$ cat config.mk
export PLATFORM = asap7
export DESIGN_NAME = sensor_alarm_ctrl_flat
export DESIGN_NICKNAME = d
export VERILOG_FILES = /design/src/rtl/sensor_alarm_ctrl_if.sv /design/src/rtl/sensor_alarm_ctrl.sv /design/src/flat_wrapper.sv
export SDC_FILE = /design/constraint.sdc
export NUM_CORES = 1
export LEC_CHECK = 0
export BUFFER_PORTS_ARGS = -buffer_cell BUFx2_ASAP7_75t_R
export CORE_UTILIZATION = 50
export CORNER = WC
export DETAILED_ROUTE_END_ITERATION = 10
export PLACE_DENSITY_LB_ADDON = 0.3
export SYNTH_ARGS = -nofsm -noshare
export SYNTH_HDL_FRONTEND = slang
export SYNTH_SLANG_ARGS = --single-unit
$ cat constraint.sdc
# times in ps, capacitances in fF
create_clock -name clk -period 520 [get_ports clk]
set_clock_uncertainty 5 [all_clocks]
set_input_delay 52 -clock clk [delete_from_list [all_inputs] [get_ports clk]]
set_output_delay 52 -clock clk [all_outputs]
set_load 1 [all_outputs]
$ cat src/rtl/sensor_alarm_ctrl_if.sv
// rtl/sensor_alarm_ctrl_if.sv - sensor/buzzer bundle between pad ring and the alarm controller
interface sensor_alarm_ctrl_if #(
  parameter int NCH  = 3,
  parameter int ID_W = 2
);
  logic            ena;
  logic [NCH-1:0]  sensor;
  logic            ack;
  logic            latch_mode;
  logic [NCH-1:0]  buzzer;
  logic            active;
  logic [ID_W-1:0] alarm_id;
  logic [7:0]      alarm_count;

  modport master (
    output ena, sensor, ack, latch_mode,
    input  buzzer, active, alarm_id, alarm_count
  );

  modport slave (
    input  ena, sensor, ack, latch_mode,
    output buzzer, active, alarm_id, alarm_count
  );
endinterface

$ cat src/rtl/sensor_alarm_ctrl.sv
// rtl/sensor_alarm_ctrl.sv - debounced priority sensor alarm with hold/latch, ack and event count
module sensor_alarm_ctrl #(
  parameter int NCH         = 3,
  parameter int DEB_CYCLES  = 8,
  parameter int HOLD_CYCLES = 32,
  parameter int ID_W        = 2
) (
  input  logic                 clk,
  input  logic                 rst_n,
  sensor_alarm_ctrl_if.slave   bus
);
  localparam int CW = $clog2(DEB_CYCLES + 1);
  localparam int HW = (HOLD_CYCLES > 1) ? $clog2(HOLD_CYCLES) : 1;
  localparam logic [CW-1:0] DEB_MAX  = CW'(DEB_CYCLES);
  localparam logic [CW:0]   DEB_HIT  = (CW+1)'(DEB_CYCLES);
  localparam logic [HW-1:0] HOLD_MAX = HW'(HOLD_CYCLES - 1);

  typedef enum logic {IDLE, ALARM} state_t;

  state_t          state_q, state_d;
  logic [NCH-1:0]  buzzer_q, buzzer_d;
  logic            active_q, active_d;
  logic [ID_W-1:0] id_q, id_d;
  logic [7:0]      count_q, count_d;
  logic [HW-1:0]   hold_q, hold_d;
  logic [ID_W-1:0] cand_q, cand_d;
  logic [CW-1:0]   cnt_q, cnt_d;

  logic [ID_W-1:0] c;
  logic [NCH-1:0]  onehot;
  logic [CW:0]     raw_cnt;
  logic [CW-1:0]   sat_cnt;
  logic            confirm;
  logic [7:0]      count_inc;

  // Lowest-numbered asserted sensor wins; encoded as 1+index so 0 means none.
  always_comb begin
    c = '0;
    for (int i = NCH - 1; i >= 0; i--) begin
      if (bus.sensor[i]) c = ID_W'(i + 1);
    end
  end

  always_comb begin
    onehot = '0;
    for (int i = 0; i < NCH; i++) begin
      onehot[i] = (c == ID_W'(i + 1));
    end
  end

  // raw_cnt is one bit wider so a saturated run never compares equal to DEB again.
  always_comb begin
    raw_cnt = (CW+1)'(1);
    if (c == cand_q) raw_cnt = {1'b0, cnt_q} + (CW+1)'(1);
    sat_cnt = (raw_cnt > DEB_HIT) ? DEB_MAX : raw_cnt[CW-1:0];
  end

  assign confirm   = (c != '0) && (raw_cnt == DEB_HIT);
  assign count_inc = (count_q == 8'hFF) ? 8'hFF : count_q + 8'd1;

  always_comb begin
    state_d  = state_q;
    buzzer_d = buzzer_q;
    id_d     = id_q;
    count_d  = count_q;
    hold_d   = hold_q;
    cand_d   = c;
    cnt_d    = (c == '0) ? '0 : sat_cnt;

    case (state_q)
      IDLE: begin
        buzzer_d = '0;
        id_d     = '0;
        if (confirm) begin
          state_d  = ALARM;
          buzzer_d = onehot;
          id_d     = c;
          hold_d   = '0;
          count_d  = count_inc;
        end
      end
      ALARM: begin
        if (bus.ack) begin
          state_d  = IDLE;
          buzzer_d = '0;
          id_d     = '0;
          hold_d   = '0;
          cand_d   = '0;
          cnt_d    = '0;
        end else if (confirm && (c < id_q)) begin
          buzzer_d = onehot;
          id_d     = c;
          hold_d   = '0;
          count_d  = count_inc;
        end else if (!bus.latch_mode && (hold_q == HOLD_MAX)) begin
          state_d  = IDLE;
          buzzer_d = '0;
          id_d     = '0;
          hold_d   = '0;
          cand_d   = '0;
          cnt_d    = '0;
        end else if (hold_q != HOLD_MAX) begin
          hold_d = hold_q + HW'(1);
        end
      end
      default: begin
        state_d  = IDLE;
        buzzer_d = '0;
        id_d     = '0;
      end
    endcase

    active_d = (state_d == ALARM);
  end

  always_ff @(posedge clk or negedge rst_n) begin
    if (!rst_n) begin
      state_q  <= IDLE;
      buzzer_q <= '0;
      active_q <= 1'b0;
      id_q     <= '0;
      count_q  <= '0;
      hold_q   <= '0;
      cand_q   <= '0;
      cnt_q    <= '0;
    end else if (bus.ena) begin
      state_q  <= state_d;
      buzzer_q <= buzzer_d;
      active_q <= active_d;
      id_q     <= id_d;
      count_q  <= count_d;
      hold_q   <= hold_d;
      cand_q   <= cand_d;
      cnt_q    <= cnt_d;
    end
  end

  assign bus.buzzer      = buzzer_q;
  assign bus.active      = active_q;
  assign bus.alarm_id    = id_q;
  assign bus.alarm_count = count_q;
endmodule

$ cat src/flat_wrapper.sv
// flat-port wrapper written by rule: the top's interface ports become plain ports
module sensor_alarm_ctrl_flat 
#(
  parameter int NCH         = 3,
  parameter int DEB_CYCLES  = 8,
  parameter int HOLD_CYCLES = 32,
  parameter int ID_W        = 2
)
  (clk, rst_n, bus_ena, bus_sensor, bus_ack, bus_latch_mode, bus_buzzer, bus_active, bus_alarm_id, bus_alarm_count);
  sensor_alarm_ctrl_if #(.NCH(NCH), .ID_W(ID_W)) bus_i ();
  input  logic clk;
  input  logic rst_n;
  input wire logic [$bits(bus_i.ena)-1:0] bus_ena;
  input wire logic [$bits(bus_i.sensor)-1:0] bus_sensor;
  input wire logic [$bits(bus_i.ack)-1:0] bus_ack;
  input wire logic [$bits(bus_i.latch_mode)-1:0] bus_latch_mode;
  output wire logic [$bits(bus_i.buzzer)-1:0] bus_buzzer;
  output wire logic [$bits(bus_i.active)-1:0] bus_active;
  output wire logic [$bits(bus_i.alarm_id)-1:0] bus_alarm_id;
  output wire logic [$bits(bus_i.alarm_count)-1:0] bus_alarm_count;
  assign bus_i.ena = bus_ena;
  assign bus_i.sensor = bus_sensor;
  assign bus_i.ack = bus_ack;
  assign bus_i.latch_mode = bus_latch_mode;
  assign bus_buzzer = bus_i.buzzer;
  assign bus_active = bus_i.active;
  assign bus_alarm_id = bus_i.alarm_id;
  assign bus_alarm_count = bus_i.alarm_count;
  sensor_alarm_ctrl #(.NCH(NCH), .DEB_CYCLES(DEB_CYCLES), .HOLD_CYCLES(HOLD_CYCLES), .ID_W(ID_W)) u_core (.clk(clk), .rst_n(rst_n), .bus(bus_i));
endmodule
### Word-level counts from Yosys, hierarchy flattened

Index checks and enable logic that the tools add are counted.

* bits in registers: 25
* latch bits: 0
* bits in writable memories: 0
* memory bits (read-only): 0
* input port bits: 8
* output and inout bits: 14
* word-level logic and storage cells: 75
* memories kept: 0

* add/subtract/negate cells: 3
* multiply operators: 0
* divide/modulo/power cells: 0
* magnitude comparators: 2
* equal/unequal tests: 13
* shift operators: 0
* muxes and demuxes: 40
* bitwise logic cells: 1
* reductions and logical operators: 9

Operators by type and width (number)
* 8-bit 2-to-1 mux: 4
* 5-bit 2-to-1 mux: 6
* 4-bit 2-to-1 mux: 6
* 2-bit 2-to-1 mux: 11
* 8-bit case mux with 2 select lines: 1
* 3-bit 2-to-1 mux: 4
* 5-bit != test (second input constant): 2
* 5-bit case mux with 2 select lines: 1
* 8-bit by 1-bit adder with 8-bit output (second input constant): 1
* 8-bit equality test (second input constant): 1
* 3-bit case mux with 2 select lines: 1
* 4-bit by 1-bit adder with 5-bit output (second input constant): 1
* 5-bit by 1-bit adder with 5-bit output (second input constant): 1
* 5-bit by 4-bit equality test with 1-bit output (second input constant): 1
* 5-bit equality test (second input constant): 1
* 5-bit by 4-bit greater-than comparator with 1-bit output (second input constant): 1
* 2-bit equality test (second input constant): 2
* 1-bit 2-to-1 mux: 4
* 2-bit != test (second input constant): 2
* 4-bit != test (second input constant): 1
* 2-bit case mux with 2 select lines: 1
* 4-bit AND reduction: 1
* 1-bit logical AND: 3
* 3-bit AND reduction: 1
* 10 further kinds: 10

### Longest topological paths before layout

Gate-level depths: netlist of the first run.

* depth in word-level cells: 12
* depth in mapped cells: 10
* gate-level depth less buffers: 7

### Least setup slack after synthesis of the first run

No wires, ideal clock.

* kind: register to register
* start: register u_core.cnt_q[0]
* end: register u_core.count_q[7], in the netlist u_core.bus.alarm_count[7]
* setup time: 38.3 ps
* arrival: 457.9 ps
* required time: 476.7 ps
* path slack: 18.7 ps
* cell stages (with the launch flop): 8
* path buffers: 1
* period minus slack after synthesis: 501.3 ps
* cells stage by stage: DFFASRHQNx1 -> OR3x1 -> OR3x1 -> AO21x1 -> BUFx6f -> OR3x2 -> OR4x2 -> NAND2x1

* longest elaborated chain between the ends: 7
* elaborated cells on any way between the ends: 8
* those cells by class: add/sub: 1; eq/ne: 3; mux: 1; reduce/logical: 3

RTL lines
* start: declaration: RTL line sensor_alarm_ctrl.sv:27 `logic [CW-1:0] cnt_q, cnt_d;`
* start signal: assignment: RTL line sensor_alarm_ctrl.sv:134 `cnt_q <= cnt_d;`
* 4-bit by 1-bit adder with 5-bit output *: RTL line sensor_alarm_ctrl.sv:54 `if (c == cand_q) raw_cnt = {1'b0, cnt_q} + (CW+1)'(1);`
* 5-bit 2-to-1 mux *: RTL line sensor_alarm_ctrl.sv:54
* 5-bit by 4-bit equality test with 1-bit output *: RTL line sensor_alarm_ctrl.sv:58 `assign confirm = (c != '0) && (raw_cnt == DEB_HIT);`
* 1-bit logical AND *: RTL line sensor_alarm_ctrl.sv:58
* 1-bit logical AND: RTL line sensor_alarm_ctrl.sv:90 `end else if (confirm && (c < id_q)) begin`
* 2-bit != test (no line)
* 4-bit AND reduction (no line) *
* end signal: assignment: RTL line sensor_alarm_ctrl.sv:131 `count_q <= count_d;`
* end: declaration: RTL line sensor_alarm_ctrl.sv:24 `logic [7:0] count_q, count_d;`

Every way passes the cells marked *; elsewhere a longest branch is shown, timed or not.
A chain may end at the register's enable or synchronous reset.

### Final worst setup path of the first run

* start: register u_core.cand_q[1]
* end: register u_core.count_q[6], in the netlist u_core.bus.alarm_count[6]

* longest elaborated chain between the ends: 7
* elaborated cells on any way between the ends: 8
* those cells by class: eq/ne: 4; mux: 1; reduce/logical: 3

RTL lines
* start: declaration: RTL line sensor_alarm_ctrl.sv:26 `logic [ID_W-1:0] cand_q, cand_d;`
* start signal: assignment: RTL line sensor_alarm_ctrl.sv:133 `cand_q <= cand_d;`
* 2-bit equality test *: RTL line sensor_alarm_ctrl.sv:54
* 5-bit 2-to-1 mux *: RTL line sensor_alarm_ctrl.sv:54
* 5-bit by 4-bit equality test with 1-bit output *: RTL line sensor_alarm_ctrl.sv:58
* 1-bit logical AND *: RTL line sensor_alarm_ctrl.sv:58
* 1-bit logical AND: RTL line sensor_alarm_ctrl.sv:90
* 2-bit != test (no line)
* 4-bit AND reduction (no line) *

Marks and branches as above.

==> results.txt, run 1 <==
slowest CP cell: DFFASRHQNx1
Ant. Diodes: 0
H-tree depth: 1
starting density of the core: 0.530
most frequent cells in the layout: BUFx2, INVx1, DFFASRHQNx1, TIEHIx1, OA21x2
Critical Path Sink Type: register
Max Root-Sink Buffers: 2
Synth cell types: 27
CTS tree: built
crit path DAT: 570 ps
Slew @ Worst Pin: 165 ps
io pins: 22
crit-path max cell delay: 134 ps
Post-DP HPWL: 300 um
die span in x: 8.81 um
Cell Pwr Density: 3080 nW/um^2
DRT Pass-1 Iters: 2
fraction of layout cells with a size suffix above 1: 0.304
post-CTS setup buffer count: 0
RSZ-0062 raised after global routing: no
setup ws final: 23.1 ps
first-pass GRT wire length: 642 um
wire length on M2: 164 um
register area share after synthesis: 0.409
Die Ht: 8.81 um
Final #Nets: 236
M4 routed WL: 30 um
post-route minimum period: 497 ps
final WL: 374 um
worst vdd ir: 0.00103 V
M3 routed WL: 168 um
Iter 0 DRT Violations: 36
Synth Warn #: 1
die footprint: 77.6 um^2
largest net degree at the start of global routing: 26
crit path launch: u_core.cand_q[1]
Syn Std Cell Area: 23.2 um^2
footprint of the multi-input gates: 11.5 um^2
reg2reg start: u_core.cand_q[1]
Root Buffer: BUFx2
Max-Cap Viols: 0
Hold Crit Class: input port to async pin
total CTS buffers: 3
Fmax achieved: 2010 MHz
CP Launch Type: register
hold_ws: 6.84 ps
critical path class: register to register
crit path cell chain: OR4x1, AO21x1, AO21x1, OR3x2, BUFx6f, OR4x1, AND2x2
status: finished clean
RePlAce Congestion: 0.496
setup_tns: 0 ps
dpl ws: 32.6 ps
IO buf count: 21
largest fanout on the critical path: 8
final period utilization: 0.956
area delta synth->final: 17.8%
Rows: 24
average wire per standard cell: 1.36 um
Total GRT Usage: 0.0621
Slew Limit Headroom: 0.486
via count: 1676
Slew Limit Fails: 0
Remaining Overflow, GRT: 0
CTS sink cnt: 25
Syn Inst Count: 176
DRC violations left: 0
standby leakage power: 285 nW
Worst-path clk slew: 71 ps
number of global-route vias before repair: 1472
vias per cell: 6.09
Final Hold Fails: 0
most common cell after layout, fill and taps aside: BUFx2
Final Setup Violations: 0
CP required: 593 ps
Mean Syn Cell Area: 0.132 um^2
FF/Latch Area: 9.48 um^2
Clock Latency Late Sink: 76 ps
Synth Register Bits: 25
fillers: 269
CORE AREA: 43.7 um^2
Antenna Violating Nets Remaining: 0
## metal layers
metal,track usage,vias to the layer above,part of all wire
M7,0,-,0
M4,0.0176,13,0.080
M2,0.161,917,0.44
M3,0.107,72,0.45
M5,0.0200,0,0.027
M1,-,674,-
M6,0,0,0
## logic make-up (layout without fill, tap and decap cells)
family | Yosys count | count (layout) | synth area share
and+or+nand+nor | 64 | 64 | 0.257
AOI/OAI and AO/OA | 51 | 51 | 0.238
buffers and inverters | 35 | 62 | 0.0950
DFF | 25 | 25 | 0.409
other | 1 | 25 | 0.00189
## synthesized netlist by cell type, drive strengths merged
master | n | area share
AND2 | 5 | 0.019
AND3 | 1 | 0.0038
AND4 | 1 | 0.0044
AND5 | 1 | 0.0050
AO21 | 14 | 0.053
AOI21 | 7 | 0.035
AOI211 | 1 | 0.0075
BUF | 9 | 0.046
DFFASRHQN | 25 | 0.41
INV | 26 | 0.049
NAND2 | 9 | 0.034
NOR2 | 11 | 0.042
NOR3 | 1 | 0.0069
OA21 | 15 | 0.066
OA211 | 2 | 0.010
OAI21 | 8 | 0.040
OAI22 | 4 | 0.025
OR2 | 7 | 0.026
OR3 | 16 | 0.062
OR4 | 11 | 0.049
OR5 | 1 | 0.0050
TIEHI | 1 | 0.0019
## where the power goes
part           internal (mW)  switching (mW)  total, mW  leakage [nW]
logic                 0.0111          0.0137     0.0251           227
clock network        0.00596          0.0144     0.0203          4.95
registers             0.0353         0.00333     0.0386          53.8
## registers in the layout, indices dropped and copies added, names as in the netlist
signal	cells
u_core.bus.alarm_id	2
u_core.cand_q	2
u_core.hold_q	5
u_core.bus.alarm_count	8
u_core.bus.buzzer	3
u_core.state_q	1
u_core.cnt_q	4
## through the flow
step / area, um^2 / std cells / power, mW / util
after floorplan: 24.2 / 200 / 0.0594 / -
after global placement: 26.8 / 269 / 0.0645 / 0.613
after detailed placement: 26.8 / 269 / 0.0645 / 0.613
after CTS: 27.3 / 275 / 0.0847 / 0.624
after global routing: 27.3 / 275 / 0.0874 / 0.624
final: 27.3 / 275 / 0.0841 / 0.624
## final cells by class
cell class	instances	share of cell area
Clock inverter	1	0.00427
Clock buffer	3	0.00801
Sequential cell	25	0.347
Tap cell	48	0.0513
Inverter	26	0.0416
Multi-Input combinational cell	115	0.420
Timing Repair Buffer	32	0.0881
Tie cell	25	0.0400
## worst max-delay path: cells and delay by family, from the launching register on
| kind | cells | cell delay, ps |
|---|---|---|
| flip-flops | 1 | 134 |
| buffers and inverters | 1 | 44 |
| AND/OR/NAND/NOR | 4 | 234 |
| AO/OA/AOI/OAI | 2 | 80 |
## path summary, 6_finish.rpt
| path | endpoint | slack [ps] | cells past startpoint |
|---|---|---|---|
| worst max-delay path | u_core.bus.alarm_count[6] | 23 | 7 |
| worst min-delay path | u_core.bus.alarm_count[5] | 7 | 2 |
| worst max register to register | u_core.bus.alarm_count[6] | 23 | 7 |
| worst min register to register | u_core.bus.alarm_id[1] | 76 | 1 |
| max in group asynchronous | u_core.cand_q[1] | 458 | 2 |
| min in group clk | u_core.cand_q[0] | 17 | 3 |
## what timing repair did
action | 4_1_cts | 5_1_grt
endpoints found under the setup margin | 0 | 0
hold buffers | 2 | 0
resized for setup | 0 | 0
endpoints found under the hold margin | 29 | 0
Power figures use the tool's default switching activity.
==> run 2, diff against run 1 <==
--- a/config.mk
+++ b/config.mk
@@ -9,6 +9,7 @@
 export CORE_UTILIZATION = 50
 export CORNER = WC
 export DETAILED_ROUTE_END_ITERATION = 10
+export HOLD_SLACK_MARGIN = 10.0
 export PLACE_DENSITY_LB_ADDON = 0.3
 export SYNTH_ARGS = -nofsm -noshare
 export SYNTH_HDL_FRONTEND = slang
==> run 2 against run 1 <==
Net effect: worst hold slack better by 11 ps; count of clock-buffer cells in the layout stayed put; clock power hardly changed; via count is 0.42% higher; global-route usage is 0.085 points higher; fmax is 0.26% higher; die area stayed put; combinational power hardly changed; critical path depth stayed put; utilization is 0.50 points higher; largest cell class unchanged; largest power group unchanged.
==> results.txt, run 2 (synthesis results as in run 1) <==
crit path cell chain: OR4x1, AO21x1, AO21x1, OR3x2, BUFx6f, OR4x1, AND2x2
max reg flops: 8 (unchanged)
first-pass GRT wire length: 650 um (+1.2%)
Die Ht: 8.81 um (unchanged)
Iter 0 DRT Violations: 32 (-11%)
H-tree depth: 1 (unchanged)
GR Util M4: 0.0170 (-0.000532)
M3 Use GR: 0.108 (+0.00164)
CP required: 594 ps (about the same)
FF-to-FF End: u_core.bus.alarm_count[6]
starting density of the core: 0.530 (unchanged)
RSZ-0062 raised after global routing: no
M2 Use GR: 0.164 (+0.00293)
crit-path max cell delay: 134 ps (about the same)
WHS Endpoint: u_core.cand_q[0]
Cell Int Power: 52.6 uW (+0.41%)
Rows: 24 (unchanged)
total CTS buffers: 3 (unchanged)
die footprint: 77.6 um^2 (unchanged)
number of global-route vias before repair: 1489 (+1.2%)
most frequent cells in the layout: BUFx2, INVx1, DFFASRHQNx1, TIEHIx1, OA21x2
Remaining Overflow, GRT: 0 (unchanged)
worst hold path depth: 3
vias per cell: 6.05 (-0.67%)
Register-to-Register Setup Slack: 24 ps (about the same)
final WL: 380 um (+1.6%)
Antenna Violating Nets Remaining: 0 (unchanged)
Final #Nets: 239 (+1.3%)
Final Setup Violations: 0 (unchanged)
area delta synth->final: 18.7%
most common cell after layout, fill and taps aside: BUFx2
busiest grt layer: M2
crit path DAT: 569 ps (about the same)
status: finished clean
final period utilization: 0.953 (-0.00250)
Placed Instances: 269 (unchanged)
Slew @ Worst Pin: 120 ps (-44.8 ps)
Slew Limit Headroom: 0.626 (+0.140)
DRT Pass-1 Iters: 3 (+1)
slowest CP cell: DFFASRHQNx1
fraction of layout cells with a size suffix above 1: 0.313 (+0.00908)
die span in x: 8.81 um (unchanged)
Max-Cap Viols: 0 (unchanged)
Total GRT Usage: 0.0629 (+0.000847)
RePlAce Congestion: 0.496 (unchanged)
post-CTS setup buffer count: 0 (unchanged)
Final Hold Fails: 0 (unchanged)
overall power: 84.4 uW (+0.36%)
standby leakage power: 288 nW (+0.99%)
CTS tree: built
critical path class: register to register
Final Non-Filler Cells: 278 (+1.1%)
Slew Limit Fails: 0 (unchanged)
io pins: 22 (unchanged)
via count: 1683 (+0.42%)
Top delay family on crit path: simple AND/OR/NAND/NOR gates
Critical Path Sink Type: register
Max Root-Sink Buffers: 2 (unchanged)
worst vdd ir: 0.00103 V (+0.43%)
largest net degree at the start of global routing: 18 (-31%)
setup_tns: 0 ps (unchanged)
Bufs and invs on worst path: 1 (unchanged)
reg2reg start: u_core.cand_q[1]
net load switching power: 31.5 uW (+0.28%)
Post-DP HPWL: 300 um (unchanged)
post-route minimum period: 496 ps (-1.30 ps)
fillers: 268 (-0.37%)
Seq pwr share: 0.458 (-0.002)
Final Core Density: 0.629 (+0.00500)
Ant. Diodes: 0 (unchanged)
Worst-path clk slew: 70 ps (-2 ps)
Hold Crit Class: input port to register
hold path start: bus_ena
sw frac: 0.374 (about the same)
CORE AREA: 43.7 um^2 (unchanged)
Combinational Power Share: 0.301 (+0.003)
hold_ws: 17.9 ps (+11.0 ps)
DRC violations left: 0 (unchanged)
Clock Power Share: 0.241 (about the same)
IO buf count: 21 (unchanged)
average wire per standard cell: 1.37 um (+0.51%)
Clock Latency Late Sink: 76 ps (about the same)
CP Launch Type: register
Cell Pwr Density: 3070 nW/um^2 (-0.44%)
largest fanout on the critical path: 8 (unchanged)
Fmax achieved: 2020 MHz (+0.26%)
Reg2Reg Depth: 7 (unchanged)
Root Buffer: BUFx2
CTS sink cnt: 25 (unchanged)
run 2: cell type report:
cell class	count	area, um^2	share of cell area
Multi-Input combinational cell	115	11.5	0.416
Sequential cell	25	9.48	0.344
Timing Repair Buffer	35	2.62	0.0953
Tap cell	48	1.40	0.0508
Inverter	26	1.14	0.0413
Tie cell	25	1.09	0.0397
Clock buffer	3	0.219	0.00794
Clock inverter	1	0.117	0.00424
run 2: per-stage QoR:
stage	instance area [um^2]	worst slack, ps
finish	27.5	24.4
global route	27.5	8.70
CTS	27.5	23.1
detailed placement	26.8	32.6
global placement	26.8	35.4
floorplan	24.2	18.7
run 2: metal layers:
layer | routed length, um | share of wire
M7 | 0 | 0
M6 | 0 | 0
M5 | 10 | 0.026
M4 | 31 | 0.082
M3 | 174 | 0.46
M2 | 164 | 0.43
run 2: how the worst max path moves through the flow:
stage                                start                         to  slack, ps  cells past startpoint
after floorplan            u_core.cnt_q[0]  u_core.bus.alarm_count[7]         19                      7
after global placement    u_core.cand_q[1]  u_core.bus.alarm_count[6]         35                      7
after detailed placement  u_core.cand_q[1]  u_core.bus.alarm_count[6]         33                      7
after CTS                 u_core.cand_q[1]           u_core.hold_q[4]         23                      7
after global routing      u_core.cand_q[1]     u_core.bus.alarm_id[0]          9                      9
final                     u_core.cand_q[1]  u_core.bus.alarm_count[6]         24                      7
run 2: power by group through the flow:
stage	Clock, mW	Combinational [mW]	Sequential [mW]
6_report	0.0203	0.0254	0.0387
5_1_grt	0.0219	0.0268	0.0389
4_1_cts	0.0208	0.0254	0.0387
3_5_place_dp	0	0.0248	0.0397
3_3_place_gp	0	0.0249	0.0396
2_1_floorplan	0	0.0189	0.0406
run 2: tightest hold or removal path: stages:
cell	delay [ps]
BUFx2	19
BUFx2	44
OAI21x1	20
run 2: what timing repair did:
action	in CTS	in global routing
hold buffers	5	0
resized for setup	0	0
hold endpoints to repair	29	0
==> run 3, diff against run 2 <==
--- a/config.mk
+++ b/config.mk
@@ -6,11 +6,13 @@
 export NUM_CORES = 1
 export LEC_CHECK = 0
 export BUFFER_PORTS_ARGS = -buffer_cell BUFx2_ASAP7_75t_R
+export CAP_MARGIN = 20
 export CORE_UTILIZATION = 50
 export CORNER = WC
 export DETAILED_ROUTE_END_ITERATION = 10
 export HOLD_SLACK_MARGIN = 10.0
 export PLACE_DENSITY_LB_ADDON = 0.3
+export SETUP_SLACK_MARGIN = 50.0
 export SYNTH_ARGS = -nofsm -noshare
 export SYNTH_HDL_FRONTEND = slang
 export SYNTH_SLANG_ARGS = --single-unit
==> constraint.sdc (replaced) <==
# times in ps, capacitances in fF
create_clock -name clk -period 520 [get_ports clk]
set_clock_uncertainty 5 [all_clocks]
set_input_delay 52 -clock clk [delete_from_list [all_inputs] [get_ports clk]]
set_output_delay 52 -clock clk [all_outputs]
set_load 2 [all_outputs]
==> run 3 against run 2 <==
Net effect: critical path depth is the same; power rose by 1.7%; utilization is 2.4 points higher; clock power up 4%; first-iteration DRC count is 34% lower; wire length rose by 11%; critical endpoint is now u_core.hold_q[1]; largest power group unchanged.
==> results.txt, run 3 (synthesis results as in run 1) <==
Die Ht: 8.81 um (unchanged)
most common cell after layout, fill and taps aside: BUFx2
Hold Crit Class: input port to register
worst vdd ir: 0.000938 V (-9.2%)
CTS tree: built
Slew Limit Headroom: 0.474 (-0.152)
CORE AREA: 43.7 um^2 (unchanged)
crit path cell chain: OR4x1, AO21x1, AO21x1, BUFx3, OA211x2, AND5x2, AO21x1
Final #Nets: 246 (+2.9%)
Antenna Violating Nets Remaining: 0 (unchanged)
Slew Limit Fails: 0 (unchanged)
Post-DP HPWL: 303 um (+1.0%)
largest net degree at the start of global routing: 26 (+8)
Bufs and invs on worst path: 1 (unchanged)
status: finished clean
Clock Power Share: 0.246 (+0.005)
reg2reg start: u_core.cand_q[1]
die span in x: 8.81 um (unchanged)
Cell Int Power: 52.3 uW (-0.44%)
fillers: 273 (+1.9%)
hold path start: bus_sensor[0]
RePlAce Congestion: 0.493 (-0.54%)
area delta synth->final: 23.2%
Combinational Power Share: 0.290 (-0.011)
Total GRT Usage: 0.0697 (+0.00677)
dpl cell area: 26.9 um^2 (+0.16%)
number of global-route vias before repair: 1549 (+4.0%)
IO buf count: 21 (unchanged)
slowest CP cell: DFFASRHQNx1
final WL: 420 um (+11%)
largest fanout on the critical path: 8 (unchanged)
sw frac: 0.387 (+0.0131)
setup_tns: 0 ps (unchanged)
Register-to-Register Setup Slack: 41 ps (+16 ps)
crit-path max cell delay: 132 ps (-2 ps)
DRT Pass-1 Iters: 2 (-1)
fraction of layout cells with a size suffix above 1: 0.354 (+0.0414)
critical path class: register to register
CTS sink cnt: 25 (unchanged)
Iter 0 DRT Violations: 21 (-34%)
net load switching power: 33.2 uW (+5.3%)
Remaining Overflow, GRT: 0 (unchanged)
starting density of the core: 0.530 (unchanged)
CP Launch Type: register
Reg2Reg Depth: 7 (unchanged)
H-tree depth: 1 (unchanged)
Worst-path clk slew: 74 ps (+4 ps)
WHS Endpoint: u_core.cand_q[1]
Final Hold Fails: 0 (unchanged)
footprint of the multi-input gates: 11.8 um^2 (+3.2%)
Max Root-Sink Buffers: 2 (unchanged)
io pins: 22 (unchanged)
first-pass GRT wire length: 701 um (+7.8%)
Ant. Diodes: 0 (unchanged)
CP most frequent cell: AO21x1
RSZ-0062 raised after global routing: yes
total CTS buffers: 3 (unchanged)
vias per cell: 6.26 (+3.4%)
worst hold path depth: 3 (unchanged)
crit path DAT: 555 ps (-15 ps)
design area: 28.6 um^2 (+3.8%)
most frequent cells in the layout: BUFx2, INVx1, DFFASRHQNx1, TIEHIx1, OA21x2
Cell Pwr Density: 3000 nW/um^2 (-2.0%)
final period utilization: 0.922 (-0.0311)
via count: 1784 (+6.0%)
Root Buffer: BUFx2
Slew @ Worst Pin: 168 ps (+48.6 ps)
post-route minimum period: 479 ps (-16.2 ps)
Final Setup Violations: 0 (unchanged)
average wire per standard cell: 1.47 um (+7.8%)
die footprint: 77.6 um^2 (unchanged)
Top delay family on crit path: compound AO/OA/AOI/OAI gates
DRC violations left: 0 (unchanged)
max reg flops: 8 (unchanged)
standby leakage power: 311 nW (+8.1%)
Seq pwr share: 0.465 (+0.007)
CP required: 595 ps (about the same)
Fmax achieved: 2090 MHz (+3.4%)
FF-to-FF End: u_core.hold_q[1]
FF/Latch Area: 9.48 um^2 (unchanged)
Critical Path Sink Type: register
Rows: 24 (unchanged)
Max-Cap Viols: 0 (unchanged)
Clock Latency Late Sink: 78 ps (+2 ps)
run 3: area by class of cell:
class	instances	share of cell area
flip-flops and latches	25	0.332
repair buffers	42	0.115
clock buffers	3	0.00766
well taps	48	0.0490
tie cells	25	0.0383
clock inverters	1	0.00408
inverters	26	0.0398
multi-input cells	115	0.414
run 3: stage by stage:
stage          setup WS, ps   util  total power, mW  hold WS (ps)  cells
3_3_place_gp           39.2  0.614           0.0638          80.0    268
6_report               40.6  0.653           0.0858          19.6    285
5_1_grt                35.0  0.653           0.0893          16.6    285
4_1_cts                49.1  0.643           0.0857          16.0    282
2_1_floorplan          21.0      -           0.0601          18.8    200
3_5_place_dp           35.6  0.614           0.0640          80.0    268
run 3: worst max path at each step:
stage	startpoint	to	depth (start not counted)
final	u_core.cand_q[1]	u_core.hold_q[1]	7
after CTS	u_core.cand_q[1]	u_core.hold_q[1]	8
after floorplan	u_core.cnt_q[0]	u_core.bus.alarm_count[7]	7
after global routing	u_core.cand_q[1]	u_core.hold_q[1]	7
after global placement	u_core.cand_q[1]	u_core.bus.buzzer[0]	7
after detailed placement	u_core.cand_q[1]	u_core.bus.buzzer[0]	7
run 3: layer usage:
layer,wire length [um],GRT usage,part of all wire,vias to the layer above
M3,204,0.132,0.49,98
M4,35,0.0160,0.083,19
M5,16,0.0262,0.038,0
M7,0,0,0,-
M1,-,-,-,694
M2,163,0.167,0.39,973
M6,0,0,0,0
run 3: repair_timing:
item / 4_1_cts / 5_1_grt
gates cloned: 0 / 0
hold buffers: 4 / 0
pin swaps: 9 / 9
setup endpoints to repair: 13 / 13
hold endpoints to repair: 29 / 0
setup buffers: 6 / 3
gates resized for setup: 7 / 2
run 3: worst min-delay path, cell delays in order:
cell and delay [ps]:
BUFx2 34, OR3x1 36, OAI22x1 17
run 3: power by group through the flow:
stage	combinational, mW	clock [mW]	sequential, mW
6_report	0.0249	0.0211	0.0399
5_1_grt	0.0262	0.0229	0.0402
4_1_cts	0.0242	0.0217	0.0398
3_5_place_dp	0.0232	0	0.0408
3_3_place_gp	0.0231	0	0.0408
2_1_floorplan	0.0196	0	0.0406
